--- src/rtl/rx_ds_char.sv ---
// DS-link character receiver: pin synchroniser, single-edge DS bit recovery,
// NULL hunt, character framing with parity/escape checks and disconnect detection.
module rx_ds_char #(
  parameter int SYNC_STAGES = 2,
  parameter int DISC_CYCLES = 64
) (
  input  logic       rxClk,
  input  logic       rxResetN,
  input  logic       d,
  input  logic       s,
  output logic       charValid,
  output logic [8:0] charData,
  output logic       gotNull,
  output logic       gotFct,
  output logic       gotTime,
  output logic [7:0] timeCode,
  output logic       errParity,
  output logic       errEsc,
  output logic       errDisc,
  output logic       errGlitch,
  output logic       running
);

  localparam int CW = $clog2(DISC_CYCLES + 1);
  localparam logic [CW-1:0] DISC_MAX = CW'(DISC_CYCLES);
  // ESC tail (1,1,1) followed by an FCT sent with P=0 (0,1,0,0), oldest bit first
  localparam logic [6:0] NULL_PAT = 7'b1110100;

  typedef enum logic [0:0] {ST_HUNT, ST_RUN} state_e;

  // synchroniser and bit-recovery stage
  logic [SYNC_STAGES-1:0] sync_d_q, sync_d_d;
  logic [SYNC_STAGES-1:0] sync_s_q, sync_s_d;
  logic [1:0]             prev_q, prev_d;
  logic                   ev_val_q, ev_val_d;
  logic                   ev_glitch_q, ev_glitch_d;
  logic                   ev_bit_q, ev_bit_d;
  logic [1:0]             samp, chg;

  // framing state
  state_e          state_q, state_d;
  logic [6:0]      win_q, win_d;
  logic [3:0]      bit_cnt_q, bit_cnt_d;
  logic            p_q, p_d;
  logic            ctrl_q, ctrl_d;
  logic [7:0]      sh_q, sh_d;
  logic            par_acc_q, par_acc_d;
  logic            par_hist_q, par_hist_d;
  logic            esc_q, esc_d;
  logic [CW-1:0]   disc_cnt_q, disc_cnt_d;

  // registered outputs
  logic            char_valid_q, char_valid_d;
  logic [8:0]      char_data_q, char_data_d;
  logic            got_null_q, got_null_d;
  logic            got_fct_q, got_fct_d;
  logic            got_time_q, got_time_d;
  logic [7:0]      time_code_q, time_code_d;
  logic            err_parity_q, err_parity_d;
  logic            err_esc_q, err_esc_d;
  logic            err_disc_q, err_disc_d;
  logic            err_glitch_q, err_glitch_d;
  logic            running_q, running_d;

  logic [6:0]      win_nxt;
  logic [1:0]      code;
  logic [7:0]      data_byte;
  logic            go_hunt;
  logic            done_ctrl, done_data;

  always_comb begin
    sync_d_d    = {sync_d_q[SYNC_STAGES-2:0], d};
    sync_s_d    = {sync_s_q[SYNC_STAGES-2:0], s};
    samp        = {sync_d_q[SYNC_STAGES-1], sync_s_q[SYNC_STAGES-1]};
    chg         = samp ^ prev_q;
    prev_d      = samp;
    ev_val_d    = chg[1] ^ chg[0];
    ev_glitch_d = chg[1] & chg[0];
    ev_bit_d    = samp[1];
  end

  always_comb begin
    state_d      = state_q;
    win_d        = win_q;
    bit_cnt_d    = bit_cnt_q;
    p_d          = p_q;
    ctrl_d       = ctrl_q;
    sh_d         = sh_q;
    par_acc_d    = par_acc_q;
    par_hist_d   = par_hist_q;
    esc_d        = esc_q;
    disc_cnt_d   = disc_cnt_q;
    char_valid_d = 1'b0;
    char_data_d  = char_data_q;
    got_null_d   = 1'b0;
    got_fct_d    = 1'b0;
    got_time_d   = 1'b0;
    time_code_d  = time_code_q;
    err_parity_d = 1'b0;
    err_esc_d    = 1'b0;
    err_disc_d   = 1'b0;
    err_glitch_d = 1'b0;
    go_hunt      = 1'b0;
    done_ctrl    = 1'b0;
    done_data    = 1'b0;
    win_nxt      = {win_q[5:0], ev_bit_q};
    code         = {ev_bit_q, sh_q[7]};
    data_byte    = {ev_bit_q, sh_q[7:1]};

    case (state_q)
      ST_HUNT: begin
        disc_cnt_d = '0;
        if (ev_glitch_q) begin
          win_d = '0;
        end else if (ev_val_q) begin
          win_d = win_nxt;
          if (win_nxt == NULL_PAT) begin
            got_null_d = 1'b1;
            state_d    = ST_RUN;
            par_hist_d = 1'b0;
            bit_cnt_d  = '0;
            esc_d      = 1'b0;
            win_d      = '0;
          end
        end
      end
      default: begin
        if (ev_glitch_q) begin
          err_glitch_d = 1'b1;
          go_hunt      = 1'b1;
        end else if (!ev_val_q) begin
          disc_cnt_d = (disc_cnt_q == DISC_MAX) ? disc_cnt_q : disc_cnt_q + CW'(1);
          if (disc_cnt_d == DISC_MAX) begin
            err_disc_d = 1'b1;
            go_hunt    = 1'b1;
          end
        end else begin
          disc_cnt_d = '0;
          bit_cnt_d  = bit_cnt_q + 4'd1;
          case (bit_cnt_q)
            4'd0: p_d = ev_bit_q;
            4'd1: begin
              // previous payload + P + C must hold an odd number of ones
              if ((par_hist_q ^ p_q ^ ev_bit_q) == 1'b0) begin
                err_parity_d = 1'b1;
                go_hunt      = 1'b1;
              end else begin
                ctrl_d    = ev_bit_q;
                par_acc_d = 1'b0;
              end
            end
            default: begin
              sh_d      = {ev_bit_q, sh_q[7:1]};
              par_acc_d = par_acc_q ^ ev_bit_q;
              done_ctrl = ctrl_q && (bit_cnt_q == 4'd3);
              done_data = !ctrl_q && (bit_cnt_q == 4'd9);
            end
          endcase

          if (done_ctrl || done_data) begin
            bit_cnt_d  = '0;
            par_hist_d = par_acc_q ^ ev_bit_q;
          end

          if (done_ctrl) begin
            case (code)
              2'd0: begin
                got_null_d = esc_q;
                got_fct_d  = !esc_q;
                esc_d      = 1'b0;
              end
              2'd3: begin
                if (esc_q) begin
                  err_esc_d = 1'b1;
                  go_hunt   = 1'b1;
                end else begin
                  esc_d = 1'b1;
                end
              end
              default: begin
                if (esc_q) begin
                  err_esc_d = 1'b1;
                  go_hunt   = 1'b1;
                end else begin
                  char_valid_d = 1'b1;
                  char_data_d  = {8'h80, code == 2'd2};
                end
              end
            endcase
          end

          if (done_data) begin
            if (esc_q) begin
              got_time_d  = 1'b1;
              time_code_d = data_byte;
              esc_d       = 1'b0;
            end else begin
              char_valid_d = 1'b1;
              char_data_d  = {1'b0, data_byte};
            end
          end
        end
      end
    endcase

    if (go_hunt) begin
      state_d    = ST_HUNT;
      win_d      = '0;
      bit_cnt_d  = '0;
      esc_d      = 1'b0;
      disc_cnt_d = '0;
    end
    running_d = (state_d == ST_RUN);
  end

  always_ff @(posedge rxClk or negedge rxResetN) begin
    if (!rxResetN) begin
      sync_d_q     <= '0;
      sync_s_q     <= '0;
      prev_q       <= '0;
      ev_val_q     <= 1'b0;
      ev_glitch_q  <= 1'b0;
      ev_bit_q     <= 1'b0;
      state_q      <= ST_HUNT;
      win_q        <= '0;
      bit_cnt_q    <= '0;
      p_q          <= 1'b0;
      ctrl_q       <= 1'b0;
      sh_q         <= '0;
      par_acc_q    <= 1'b0;
      par_hist_q   <= 1'b0;
      esc_q        <= 1'b0;
      disc_cnt_q   <= '0;
      char_valid_q <= 1'b0;
      char_data_q  <= '0;
      got_null_q   <= 1'b0;
      got_fct_q    <= 1'b0;
      got_time_q   <= 1'b0;
      time_code_q  <= '0;
      err_parity_q <= 1'b0;
      err_esc_q    <= 1'b0;
      err_disc_q   <= 1'b0;
      err_glitch_q <= 1'b0;
      running_q    <= 1'b0;
    end else begin
      sync_d_q     <= sync_d_d;
      sync_s_q     <= sync_s_d;
      prev_q       <= prev_d;
      ev_val_q     <= ev_val_d;
      ev_glitch_q  <= ev_glitch_d;
      ev_bit_q     <= ev_bit_d;
      state_q      <= state_d;
      win_q        <= win_d;
      bit_cnt_q    <= bit_cnt_d;
      p_q          <= p_d;
      ctrl_q       <= ctrl_d;
      sh_q         <= sh_d;
      par_acc_q    <= par_acc_d;
      par_hist_q   <= par_hist_d;
      esc_q        <= esc_d;
      disc_cnt_q   <= disc_cnt_d;
      char_valid_q <= char_valid_d;
      char_data_q  <= char_data_d;
      got_null_q   <= got_null_d;
      got_fct_q    <= got_fct_d;
      got_time_q   <= got_time_d;
      time_code_q  <= time_code_d;
      err_parity_q <= err_parity_d;
      err_esc_q    <= err_esc_d;
      err_disc_q   <= err_disc_d;
      err_glitch_q <= err_glitch_d;
      running_q    <= running_d;
    end
  end

  assign charValid = char_valid_q;
  assign charData  = char_data_q;
  assign gotNull   = got_null_q;
  assign gotFct    = got_fct_q;
  assign gotTime   = got_time_q;
  assign timeCode  = time_code_q;
  assign errParity = err_parity_q;
  assign errEsc    = err_esc_q;
  assign errDisc   = err_disc_q;
  assign errGlitch = err_glitch_q;
  assign running   = running_q;

endmodule
--- config.mk ---
export PLATFORM = asap7
export DESIGN_NAME = rx_ds_char
export DESIGN_NICKNAME = d
export VERILOG_FILES = /design/src/rtl/rx_ds_char.sv
export SDC_FILE = /design/constraint.sdc
export NUM_CORES = 1
export LEC_CHECK = 0
export ABC_AREA = 0
export BUFFER_PORTS_ARGS = -buffer_cell BUFx2_ASAP7_75t_R
export CAP_MARGIN = 20
export CORE_MARGIN = 2
export CORE_UTILIZATION = 60
export CORNER = WC
export DETAILED_ROUTE_END_ITERATION = 8
export PLACE_DENSITY = 0.82
export SYNTH_ARGS = -nofsm -noshare
export SYNTH_HDL_FRONTEND = slang
export SYNTH_SLANG_ARGS = --single-unit
--- constraint.sdc ---
# times in ps, capacitances in fF
create_clock -name rxClk -period 1000 [get_ports rxClk]
set_clock_uncertainty 5 [all_clocks]
set_input_delay 200 -clock rxClk [delete_from_list [all_inputs] [get_ports rxClk]]
set_output_delay 200 -clock rxClk [all_outputs]
set_load 0.5 [all_outputs]
After elaboration in Yosys (flattened, before gate mapping)

Index checks and enable logic that the tools add are counted.

Output and inout port bits: 26
Input port bits: 4
Register bits after elaboration: 65
Latch bits: 0
Bits in read-only memories: 0
Memories kept: 0
Word-level logic and storage cells: 170
Memory bits (writable): 0

Bitwise logic cells: 9
Reductions and logical operators: 22
Shift operators: 0
Add/sub/neg operators: 2
Order comparisons: 0
Divide/modulo/power cells: 0
Multipliers: 0
Eq/ne operators: 13
Multiplexer cells: 98

Operators with widths:

| operator                                       | count |
|---|---|
| 2-to-1 mux 1 bit                               | 73 |
| 2-to-1 mux 9 bit                               | 5 |
| 2-to-1 mux 7 bit                               | 5 |
| 2-to-1 mux 4 bit                               | 8 |
| 2-to-1 mux 6 bit                               | 5 |
| == test 7 bit (second input constant)          | 3 |
| AND reduction 5 bit                            | 3 |
| AND reduction 4 bit                            | 3 |
| adder 7 x 1 -> 7 bit (second input constant)   | 1 |
| != test 2 x 1 -> 1 bit (second input constant) | 3 |
| AND reduction 3 bit                            | 2 |
| nonzero test 3 bit                             | 2 |
| adder 4 x 1 -> 4 bit (second input constant)   | 1 |
| == test 2 bit (second input constant)          | 2 |
| == test 4 x 1 -> 1 bit (second input constant) | 1 |
| == test 4 x 2 -> 1 bit (second input constant) | 1 |
| == test 4 bit (second input constant)          | 1 |
| logical NOT 4 bit                              | 1 |
| case mux 1 bit (2 select lines)                | 2 |
| nonzero test 2 bit                             | 2 |
| OR reduction 2 bit                             | 2 |
| bitwise XOR 1 bit                              | 4 |
| != test 3 x 2 -> 1 bit (second input constant) | 1 |
| inverter 1 bit                                 | 3 |
| other kinds (8)                                | 10 |

Longest topological paths before layout

Gate-level depths: netlist of the first run.

Depth in word-level cells: 13
Mapped depth: 8
Depth with buffers taken out: 6

Least setup slack after synthesis of the first run

OpenSTA, ideal clock, no wires.

Path type: reg-to-reg
Start point: register disc_cnt_q[1]
End point: register esc_q
Stages on the path, launching flop included: 8
Arrival: 410.1 ps
Setup slack: 551.9 ps
Required time: 962.0 ps
Cells stage by stage: DFFASRHQNx1 OR5x2 NOR2x2 AOI22x1 AO32x1 NOR2x1 AO32x1 BUFx3

Longest elaborated chain between the ends: 9
Elaborated cells between the ends (all ways): 13
Those cells by class: add/sub: 1; eq/ne: 3; mux: 6; reduce/logical: 3

Ends and longest elaborated chain:

| what                                                                  | line | source |
|---|---|---|
| start: declaration                                                    | 50   | `logic [CW-1:0] disc_cnt_q, disc_cnt_d;` |
| start signal: assignment                                              | 261  | `disc_cnt_q <= disc_cnt_d;` |
| adder 7 x 1 -> 7 bit / == test 7 bit (equally long branches)          | 132  | `disc_cnt_d = (disc_cnt_q == DISC_MAX) ? disc_cnt_q : disc_cnt_q + CW'(1);` |
| 2-to-1 mux 7 bit *                                                    | 132  |  |
| == test 7 bit *                                                       | 133  | `if (disc_cnt_d == DISC_MAX) begin` |
| 2-to-1 mux 1 bit *                                                    | 133  |  |
| 2-to-1 mux 1 bit *                                                    | 131  | `end else if (!ev_val_q) begin` |
| 2-to-1 mux 1 bit *                                                    | 128  | `if (ev_glitch_q) begin` |
| 2-to-1 mux 1 bit *                                                    | 110  | `case (state_q)` |
| != test 2 x 1 -> 1 bit (no source line), or another cell as far along | --   |  |
| AND reduction 3 bit (no source line)                                  | --   |  |
| end signal: assignment                                                | 260  | `esc_q <= esc_d;` |
| end: declaration                                                      | 49   | `logic esc_q, esc_d;` |

Mark *: on every way between the ends. The rest lies on a longest branch, timed or not.
A chain may end at the register's enable or synchronous reset.

Final worst setup path of the first run

Start point: register running_q, in the netlist running
End point: output running

RTL lines:

| what                     | line | source |
|---|---|---|
| start: declaration       | 63   | `logic running_q, running_d;` |
| start signal: assignment | 272  | `running_q <= running_d;` |
| end: declaration         | 21   | `output logic running` |

No word-level cell between the ends.

==> results.json, run 1 <==
{
  "status": "completed",
  "viasPerCell": 6.570,
  "fillers": 356,
  "dp_hpwl_um": 548.8,
  "synth_top_area_share_pct": 54.08,
  "grt_max_degree": 35,
  "netlist_instances": 284,
  "core_um2": 70.96,
  "maxSlewViolCount": 0,
  "p_leak_nw": 527.5,
  "syn2layout_area_growth_pct": 16.24,
  "start_kind": "flop",
  "antenna_cells": 0,
  "clockBufferDepth": 2,
  "grtUsageTotal_pct": 5.786,
  "r2r-start": "ev_val_q$_DFF_PN0_",
  "die_y_um": 12.58,
  "grt_pass1_vias": 2525,
  "die_area_um2": 158.2,
  "rsz0062_at_grt": "false",
  "cts_buffers": 9,
  "ant_nets": 0,
  "highest_layer": "M5",
  "maxCapViolations": 0,
  "min_path_cells": 1,
  "wl_per_cell_um": 1.665,
  "cts-root-buf": "BUFx2",
  "post_cts_resized": 0,
  "finalCritPeriodShare_pct": 53.60,
  "fin_nets": 379,
  "synth.avg_cell_area_um2": 0.1555,
  "synth_area_leader_cell": "DFFASRHQNx1",
  "p_per_area_mw_per_mm2": 1645,
  "io_pins": 30,
  "finalHoldViolations": 0,
  "cts_tree": "built",
  "setup_tns_ps": 0,
  "min_to": "sync_d_q[1]$_DFF_PN0_",
  "drtPass1Iterations": 4,
  "die_w_um": 12.58,
  "hold_path.class": "flop to flop",
  "clock_latency_ps": 93,
  "crit_fanout": 9,
  "ys.warnings.count": 1,
  "m3_length_um": 338,
  "m4_length_um": 99,
  "r2r_slack_ps": 476,
  "grt_overflow": 0,
  "stdcell_area_um2": 51.34,
  "multi_input_area_um2": 16.85,
  "htreeDepth": 3,
  "synth_area_um2": 44.16,
  "criticalPathCategory": "flop to output port",
  "yosysSeqAreaShare_pct": 54.08,
  "portBuffers": 29,
  "synthTopCellsByCount": "DFFASRHQNx1, INVx1, NAND2x1",
  "tightest_slew_ps": 221.1,
  "cts_setup_buffers": 0,
  "seqCellArea_um2": 23.88,
  "slew_headroom_pct": 30.91,
  "start_util_pct": 62.24,
  "postPlaceCellArea_um2": 49.83,
  "synthFlopType": "DFFASRHQNx1",
  "hp-start": "sync_d_q[0]$_DFF_PN0_",
  "grt_pass1_wl_um": 1229,
  "clk_pin_slew_worst_paths_ps": 47,
  "cts_sinks": 63,
  "min_period_ps": 536.0,
  "ctsHoldBuffers": 0,
  "placementRows": 31,
  "ys_ff_latch": 63,
  "cp.arrival_ps": 331,
  "reg2reg_depth": 4,
  "drive_gt1_share_pct": 26.05,
  "synth_cell_types": 34,
  "routabilityCongestion": 0.5797,
  "drc": 0,
  "drt_iter0_markers": 74,
  "wl_m2_um": 278,
  "timing.rr.end": "timeCode[2]$_DFFE_PN0P_",
  "drt_wl_total_um": 736,
  "synth_area_leaders": "DFFASRHQNx1, INVx1, OAI22x1, NAND2x1, OA21x2",
  "worstPathRequired_ps": 795,
  "synthMostInstantiatedCell": "DFFASRHQNx1",
  "finalSetupViolCount": 0,
  "startpoint": "running$_DFF_PN0_",
  "vias": 2904,
  "end_kind": "output port",
  "ir_worst_vdd_uv": 501.5,
  "fmaxAchievable_mhz": 1866,
  "synthArstFlopShare_pct": 100.0
}
-- per-layer routing --
metal  up-vias  global-route usage, %
M2        1594                  13.90
M7           -                      0
M5           0                  2.237
M6           0                      0
M4          26                  2.501
M1        1082                      -
M3         202                  10.01
-- flip-flops by register name, summed over array words and instances (netlist names), 2 cells and up --
name / count
bit_cnt_q: 4
charData: 9
disc_cnt_q: 7
sh_q: 7
sync_d_q: 2
sync_s_q: 2
timeCode: 8
win_q: 6
-- worst max-delay path, cell delays in order, from the launching register on --
cell,delay [ps]
DFFASRHQNx1,144
INVx2,53
BUFx2,41
-- power breakdown --
group | leakage [nW] | switching, W | internal (W)
logic | 385 | 0.00000577 | 0.00000282
registers | 119 | 0.00000243 | 0.0000359
clock network | 23.3 | 0.0000193 | 0.0000177
total | 527 | 0.0000275 | 0.0000564
-- cells by family after synthesis --
kind of cell	count (synthesis)	share of synthesized area (%)
AOI/OAI and AO/OA	58	15.78
xor gates and xnor gates	10	3.632
buffers and inverters	65	7.659
DFF	63	54.08
other	1	0.09904
and+or+nand+nor	87	18.75
-- cells in the final DEF, fill, tap and decap left out, types with 5 or more instances in the layout --
cell / n
NAND2x1: 19
AOI21x1: 6
BUFx2: 40
AO21x1: 7
XOR2x2: 6
OR3x1: 9
AND2x2: 11
DFFASRHQNx1: 63
AND5x1: 5
AND3x1: 18
INVx1: 52
OA21x2: 16
OAI22x1: 14
TIEHIx1: 63
AND4x2: 7
-- stage by stage --
| stage | util [%] | hold slack (ps) | setup WS (ps) | power, W | std cells |
|---|---|---|---|---|---|
| 6_report | 72.34 | 55.55 | 464.0 | 0.00008443 | 442 |
| 4_1_cts | 72.34 | 55.33 | 461.0 | 0.00008497 | 442 |
| 3_5_place_dp | 70.23 | 62.97 | 487.9 | 0.00004842 | 426 |
| 2_1_floorplan | - | 62.23 | 551.9 | 0.00004675 | 346 |
| 3_3_place_gp | 70.23 | 63.12 | 492.3 | 0.00004829 | 426 |
| 5_1_grt | 72.34 | 58.00 | 445.4 | 0.00008773 | 442 |
-- final cells by class --
class / instances / area share [%]
Tap cell: 62 / 3.522
Multi-Input combinational cell: 155 / 32.83
Timing Repair Buffer: 30 / 4.289
Inverter: 53 / 4.544
Clock buffer: 14 / 2.641
Clock inverter: 2 / 0.2840
Sequential cell: 63 / 46.52
Tie cell: 63 / 5.368
-- how the worst max path moves through the flow --
stage / to / depth (start not counted) / slack [ps]
floorplan: esc_q$_DFFE_PN0P_ / 7 / 552
global placement: disc_cnt_q[3]$_DFF_PN0_ / 6 / 492
detailed placement: disc_cnt_q[4]$_DFF_PN0_ / 6 / 488
CTS: running / 2 / 461
global route: running / 2 / 445
finish: running / 2 / 464
(Power assumes the default switching activity.)
==> run 2, diff against run 1 <==
- CORE_UTILIZATION: 60 -> 59
- PLACE_DENSITY: 0.82 -> 0.81
- clock period: 1000 -> 495 ps (I/O delays scaled with it)
==> run 2 against run 1 <==
Sequential share of layout area is 1.3 points lower. Routed wire length is 2.6% higher. Combinational power is 130% higher. Total power grew 120%. Clock power grew 140%. Sequential power increased by 98%. Hold slack lost 35 ps. Global-route usage up 0.17 points. First-iteration DRC count increased by 45%. Via count increased by 2.0%. Register-to-register slack worse by 460 ps. Setup slack worse by 440 ps. Largest cell class unchanged. Highest routed layer unchanged.
==> results.json, run 2 (synthesized netlist as in run 1, its figures left out) <==
{
  "status": "completed",
  "grt_overflow": 0,
  "ant_nets": 0,
  "htreeDepth": 3,
  "die_area_um2": 160.0,
  "routabilityCongestion": 0.6043,
  "ir_worst_vdd_uv": 1037,
  "vias": 2963,
  "die_y_um": 12.65,
  "path_cells": "INVx1, AND5x1, AND3x1, OA21x2",
  "maxSlewViolCount": 0,
  "crit_fanout": 12,
  "start_kind": "flop",
  "setup_tns_ps": 0,
  "max_stage_delay_ps": 141,
  "drtPass1Iterations": 4,
  "die_w_um": 12.65,
  "worst_hold_slack_ps": 20.90,
  "hold_path.class": "input port to flop",
  "reg2reg_depth": 4,
  "min_period_ps": 475.6,
  "fmaxAchievable_mhz": 2102,
  "clockBufferDepth": 2,
  "min_path_cells": 2,
  "drt_wl_total_um": 755,
  "slowest_stage": "DFFASRHQNx1",
  "drive_gt1_share_pct": 28.86,
  "syn2layout_area_growth_pct": 19.54,
  "cts_setup_buffers": 0,
  "p_leak_nw": 558.7,
  "finalCritPeriodShare_pct": 96.09,
  "largest_register_ffs": 9,
  "start_util_pct": 61.45,
  "antenna_cells": 0,
  "cts_tree": "built",
  "portBuffers": 29,
  "wl_per_cell_um": 1.652,
  "end_kind": "flop",
  "placementRows": 31,
  "io_pins": 30,
  "cp.arrival_ps": 535,
  "maxCapViolations": 0,
  "clk_pin_slew_worst_paths_ps": 47,
  "slew_headroom_pct": 52.87,
  "viasPerCell": 6.484,
  "fin_nets": 394,
  "grt_pass1_wl_um": 1261,
  "tightest_slew_ps": 150.8,
  "finalSetupViolCount": 0,
  "cts_buffers": 9,
  "final_cell_mix": "DFFASRHQNx1, TIEHIx1, INVx1",
  "drt_iter0_markers": 107,
  "cts_sinks": 63,
  "grtUsageTotal_pct": 5.959,
  "rsz0062_at_grt": "false",
  "criticalPathCategory": "flop to flop",
  "grt_pass1_vias": 2678,
  "dp_hpwl_um": 567.8,
  "p_per_area_mw_per_mm2": 3473,
  "cts-root-buf": "BUFx2",
  "drc": 0,
  "clock_latency_ps": 93,
  "grt_max_degree": 35,
  "core_um2": 71.86,
  "finalHoldViolations": 0,
  "worstPathRequired_ps": 554
}
-- run 2: changes by cell type in the layout (fill, tap and decap cells not counted) --
cell / previous run / this run
BUFx3: 1 / 2
BUFx2: 40 / 51
INVx3: 2 / 1
BUFx5: 0 / 1
BUFx8: 2 / 5
-- run 2: metrics by stage --
step	power, W	instance area (um^2)	worst slack, ps	util [%]	std cells
global placement	0.00009779	50.77	40.77	70.64	438
global route	0.0001903	52.79	7.262	73.46	457
floorplan	0.00009396	46.87	46.94	-	346
detailed placement	0.00009807	50.77	30.71	70.64	438
CTS	0.0001836	52.72	23.64	73.36	456
finish	0.0001834	52.79	19.37	73.46	457
-- run 2: timing repair --
item                                    in CTS  in global routing
endpoints found under the hold margin        2                  3
gates resized for setup                      0                  0
endpoints found under the setup margin       0                  0
hold buffers                                 2                  1
-- run 2: routing by layer --
metal	wire (um)	GRT usage, %
M7	0	0
M6	0	0
M5	10	1.350
M4	98	2.537
M3	368	11.43
M2	277	13.89
-- run 2: area by class of cell --
class	instances	area, um^2
Sequential cell	63	23.88
Fill cell	372	19.07
Multi-Input combinational cell	155	16.85
Timing Repair Buffer	45	3.353
Tie cell	63	2.756
Inverter	53	2.333
Tap cell	62	1.808
Clock buffer	15	1.735
Clock inverter	1	0.07290
-- run 2: path summary, 6_finish.rpt --
| kind | start | to | slack [ps] |
|---|---|---|---|
| max reg2reg | bit_cnt_q[0]$_DFFE_PN0P_ | timeCode[3]$_DFFE_PN0P_ | 19 |
| min in group asynchronous | rxResetN | charData[3]$_DFFE_PN0P_ | 27 |
| max | bit_cnt_q[0]$_DFFE_PN0P_ | timeCode[3]$_DFFE_PN0P_ | 19 |
| min | s | sync_s_q[0]$_DFF_PN0_ | 21 |
| max in group asynchronous | rxResetN | win_q[4]$_DFFE_PN0P_ | 313 |
| min reg2reg | sync_s_q[0]$_DFF_PN0_ | sync_s_q[1]$_DFF_PN0_ | 58 |
-- run 2: critical path: cells and delay by family, from the launching register on --
kind / cells / cell delay [ps]
and+or+nand+nor: 2 / 184
buffers and inverters: 1 / 56
DFF: 1 / 141
AOI/OAI and AO/OA: 1 / 59
-- run 2: power breakdown --
part | switching (W) | total [W] | internal, W
registers | 0.00000337 | 0.0000759 | 0.0000724
clock network | 0.0000391 | 0.0000871 | 0.0000479
logic | 0.0000135 | 0.0000204 | 0.00000651
==> run 3, diff against run 2 <==
- PLACE_DENSITY: 0.81 -> 0.79
==> run 3 against run 2 <==
Global-route usage is essentially flat. Sequential share of layout area increased by 0.21 points. Total power shrank 1.5%. Design area decreased by 0.47%. Die area unchanged. Count of clock-buffer cells in the layout shrank 2. Largest power group unchanged.
==> results.json, run 3 (synthesized netlist as in run 1, its figures left out) <==
{
  "drive_gt1_share_pct": 28.75,
  "cts-root-buf": "BUFx2",
  "placementRows": 31,
  "clock_latency_ps": 94,
  "r2r-start": "bit_cnt_q[0]$_DFFE_PN0P_",
  "portBuffers": 29,
  "io_pins": 30,
  "grt_overflow": 0,
  "wl_per_cell_um": 1.657,
  "cts_tree": "built",
  "final_cell_mix": "DFFASRHQNx1, TIEHIx1, INVx1",
  "path_cells": "INVx1, AND5x1, OR3x1, INVx1, AND5x1, AO221x1",
  "r2r_slack_ps": 34,
  "antenna_cells": 0,
  "finalHoldViolations": 0,
  "clk_pin_slew_worst_paths_ps": 52,
  "p_leak_nw": 555.0,
  "fmaxAchievable_mhz": 2169,
  "grt_max_degree": 42,
  "dp_hpwl_um": 558.5,
  "core_um2": 71.86,
  "grtUsageTotal_pct": 5.933,
  "criticalPathCategory": "flop to flop",
  "p_clk_share_pct": 46.8,
  "start_kind": "flop",
  "rsz0062_at_grt": "false",
  "status": "completed",
  "drc": 0,
  "seqPwrFrac_pct": 41.8,
  "cp.arrival_ps": 529,
  "end_kind": "flop",
  "cts_setup_buffers": 0,
  "utilization_pct": 73.12,
  "fin_nets": 392,
  "maxCapViolations": 0,
  "setup_tns_ps": 0,
  "fin_ws_ps": 33.97,
  "reg2reg_depth": 6,
  "p_per_area_mw_per_mm2": 3438,
  "ir_worst_vdd_uv": 1205,
  "path_delay_family": "simple AND/OR/NAND/NOR gates",
  "htreeDepth": 3,
  "slew_headroom_pct": 43.15,
  "fillers": 354,
  "slowest_stage": "DFFASRHQNx1",
  "maxSlewViolCount": 0,
  "grt_pass1_wl_um": 1280,
  "viasPerCell": 6.365,
  "drt_iter0_markers": 118,
  "pwr-share-comb_pct": 11.4,
  "cts_sinks": 63,
  "post-place-ws_ps": 30.69,
  "grt_pass1_vias": 2618,
  "switching_share_pct": 32.97,
  "vias": 2896,
  "worstPathRequired_ps": 563,
  "drtPass1Iterations": 4,
  "max_stage_delay_ps": 137,
  "syn2layout_area_growth_pct": 18.98,
  "die_y_um": 12.65,
  "die_area_um2": 160.0,
  "tightest_slew_ps": 181.9,
  "drt_wl_total_um": 754,
  "start_util_pct": 61.45,
  "power.switching_w": 0.00005956,
  "cts_buffers": 9,
  "die_w_um": 12.65,
  "largest_register_ffs": 9,
  "finalCritPeriodShare_pct": 93.14,
  "min_period_ps": 461.0,
  "hold_path.class": "input port to async pin",
  "timing.rr.end": "bit_cnt_q[3]$_DFFE_PN0P_",
  "internal_power_w": 0.0001205,
  "routabilityCongestion": 0.5872,
  "clockBufferDepth": 2,
  "finalSetupViolCount": 0,
  "worst-path-stages": 6,
  "crit_fanout": 10,
  "ant_nets": 0,
  "crit_buf_inv": 2
}
==> run 3: how the worst max path moves through the flow <==
stage,from,to,slack (ps)
detailed placement,bit_cnt_q[0]$_DFFE_PN0P_,timeCode[6]$_DFFE_PN0P_,31
global route,disc_cnt_q[1]$_DFF_PN0_,esc_q$_DFFE_PN0P_,21
CTS,bit_cnt_q[0]$_DFFE_PN0P_,timeCode[6]$_DFFE_PN0P_,21
floorplan,disc_cnt_q[1]$_DFF_PN0_,esc_q$_DFFE_PN0P_,47
global placement,bit_cnt_q[0]$_DFFE_PN0P_,timeCode[3]$_DFFE_PN0P_,39
finish,bit_cnt_q[0]$_DFFE_PN0P_,bit_cnt_q[3]$_DFFE_PN0P_,34
==> run 3: stage by stage <==
step | power [W] | hold WS [ps] | instance area [um^2] | std cells
after global routing | 0.0001879 | 8.187 | 52.55 | 455
final | 0.0001806 | 16.29 | 52.55 | 455
after detailed placement | 0.00009812 | 66.42 | 50.69 | 437
after floorplan | 0.00009396 | 62.23 | 46.87 | 346
after global placement | 0.00009769 | 63.16 | 50.69 | 437
after CTS | 0.0001815 | 14.91 | 52.53 | 455
==> run 3: repair_timing <==
| action | CTS | global route |
|---|---|---|
| endpoints found under the hold margin | 2 | 0 |
| hold buffers | 2 | 0 |
| gates resized for setup | 0 | 1 |
| setup endpoints to repair | 0 | 1 |
==> run 3: routing by layer <==
metal | part of all wire (%) | routed length (um) | global-route usage, % | vias up
M5 | 1.3 | 10 | 1.400 | 0
M4 | 12 | 91 | 2.440 | 22
M7 | 0 | 0 | 0 | -
M6 | 0 | 0 | 0 | 0
M1 | - | - | - | 1108
M3 | 48 | 361 | 10.79 | 172
M2 | 38 | 290 | 14.55 | 1594
==> run 3: area by class of cell <==
type	instances	area (um^2)	share of cell area [%]
tap	62	1.808	3.441
inverter	53	2.333	4.440
timing repair buffer	43	3.208	6.104
sequential	63	23.88	45.45
clock inverter	3	0.2479	0.4717
tie	63	2.756	5.244
multi-input combinational	155	16.87	32.10
clock buffer	13	1.443	2.747
==> run 3: power by group through the flow <==
stage / combinational, W / clock (W) / sequential (W)
4_1_cts: 0.0000204 / 0.0000855 / 0.0000756
6_report: 0.0000205 / 0.0000845 / 0.0000756
3_3_place_gp: 0.0000198 / 0 / 0.0000778
2_1_floorplan: 0.0000159 / 0 / 0.0000781
5_1_grt: 0.0000219 / 0.0000902 / 0.0000758
3_5_place_dp: 0.0000202 / 0 / 0.0000780
==> run 3: worst register-to-register path: cells and delay by family (launching register included) <==
kind | cells | stage delay [ps]
AO/OA/AOI/OAI | 1 | 32
buffers and inverters | 2 | 79
flip-flops | 1 | 137
AND/OR/NAND/NOR | 3 | 188
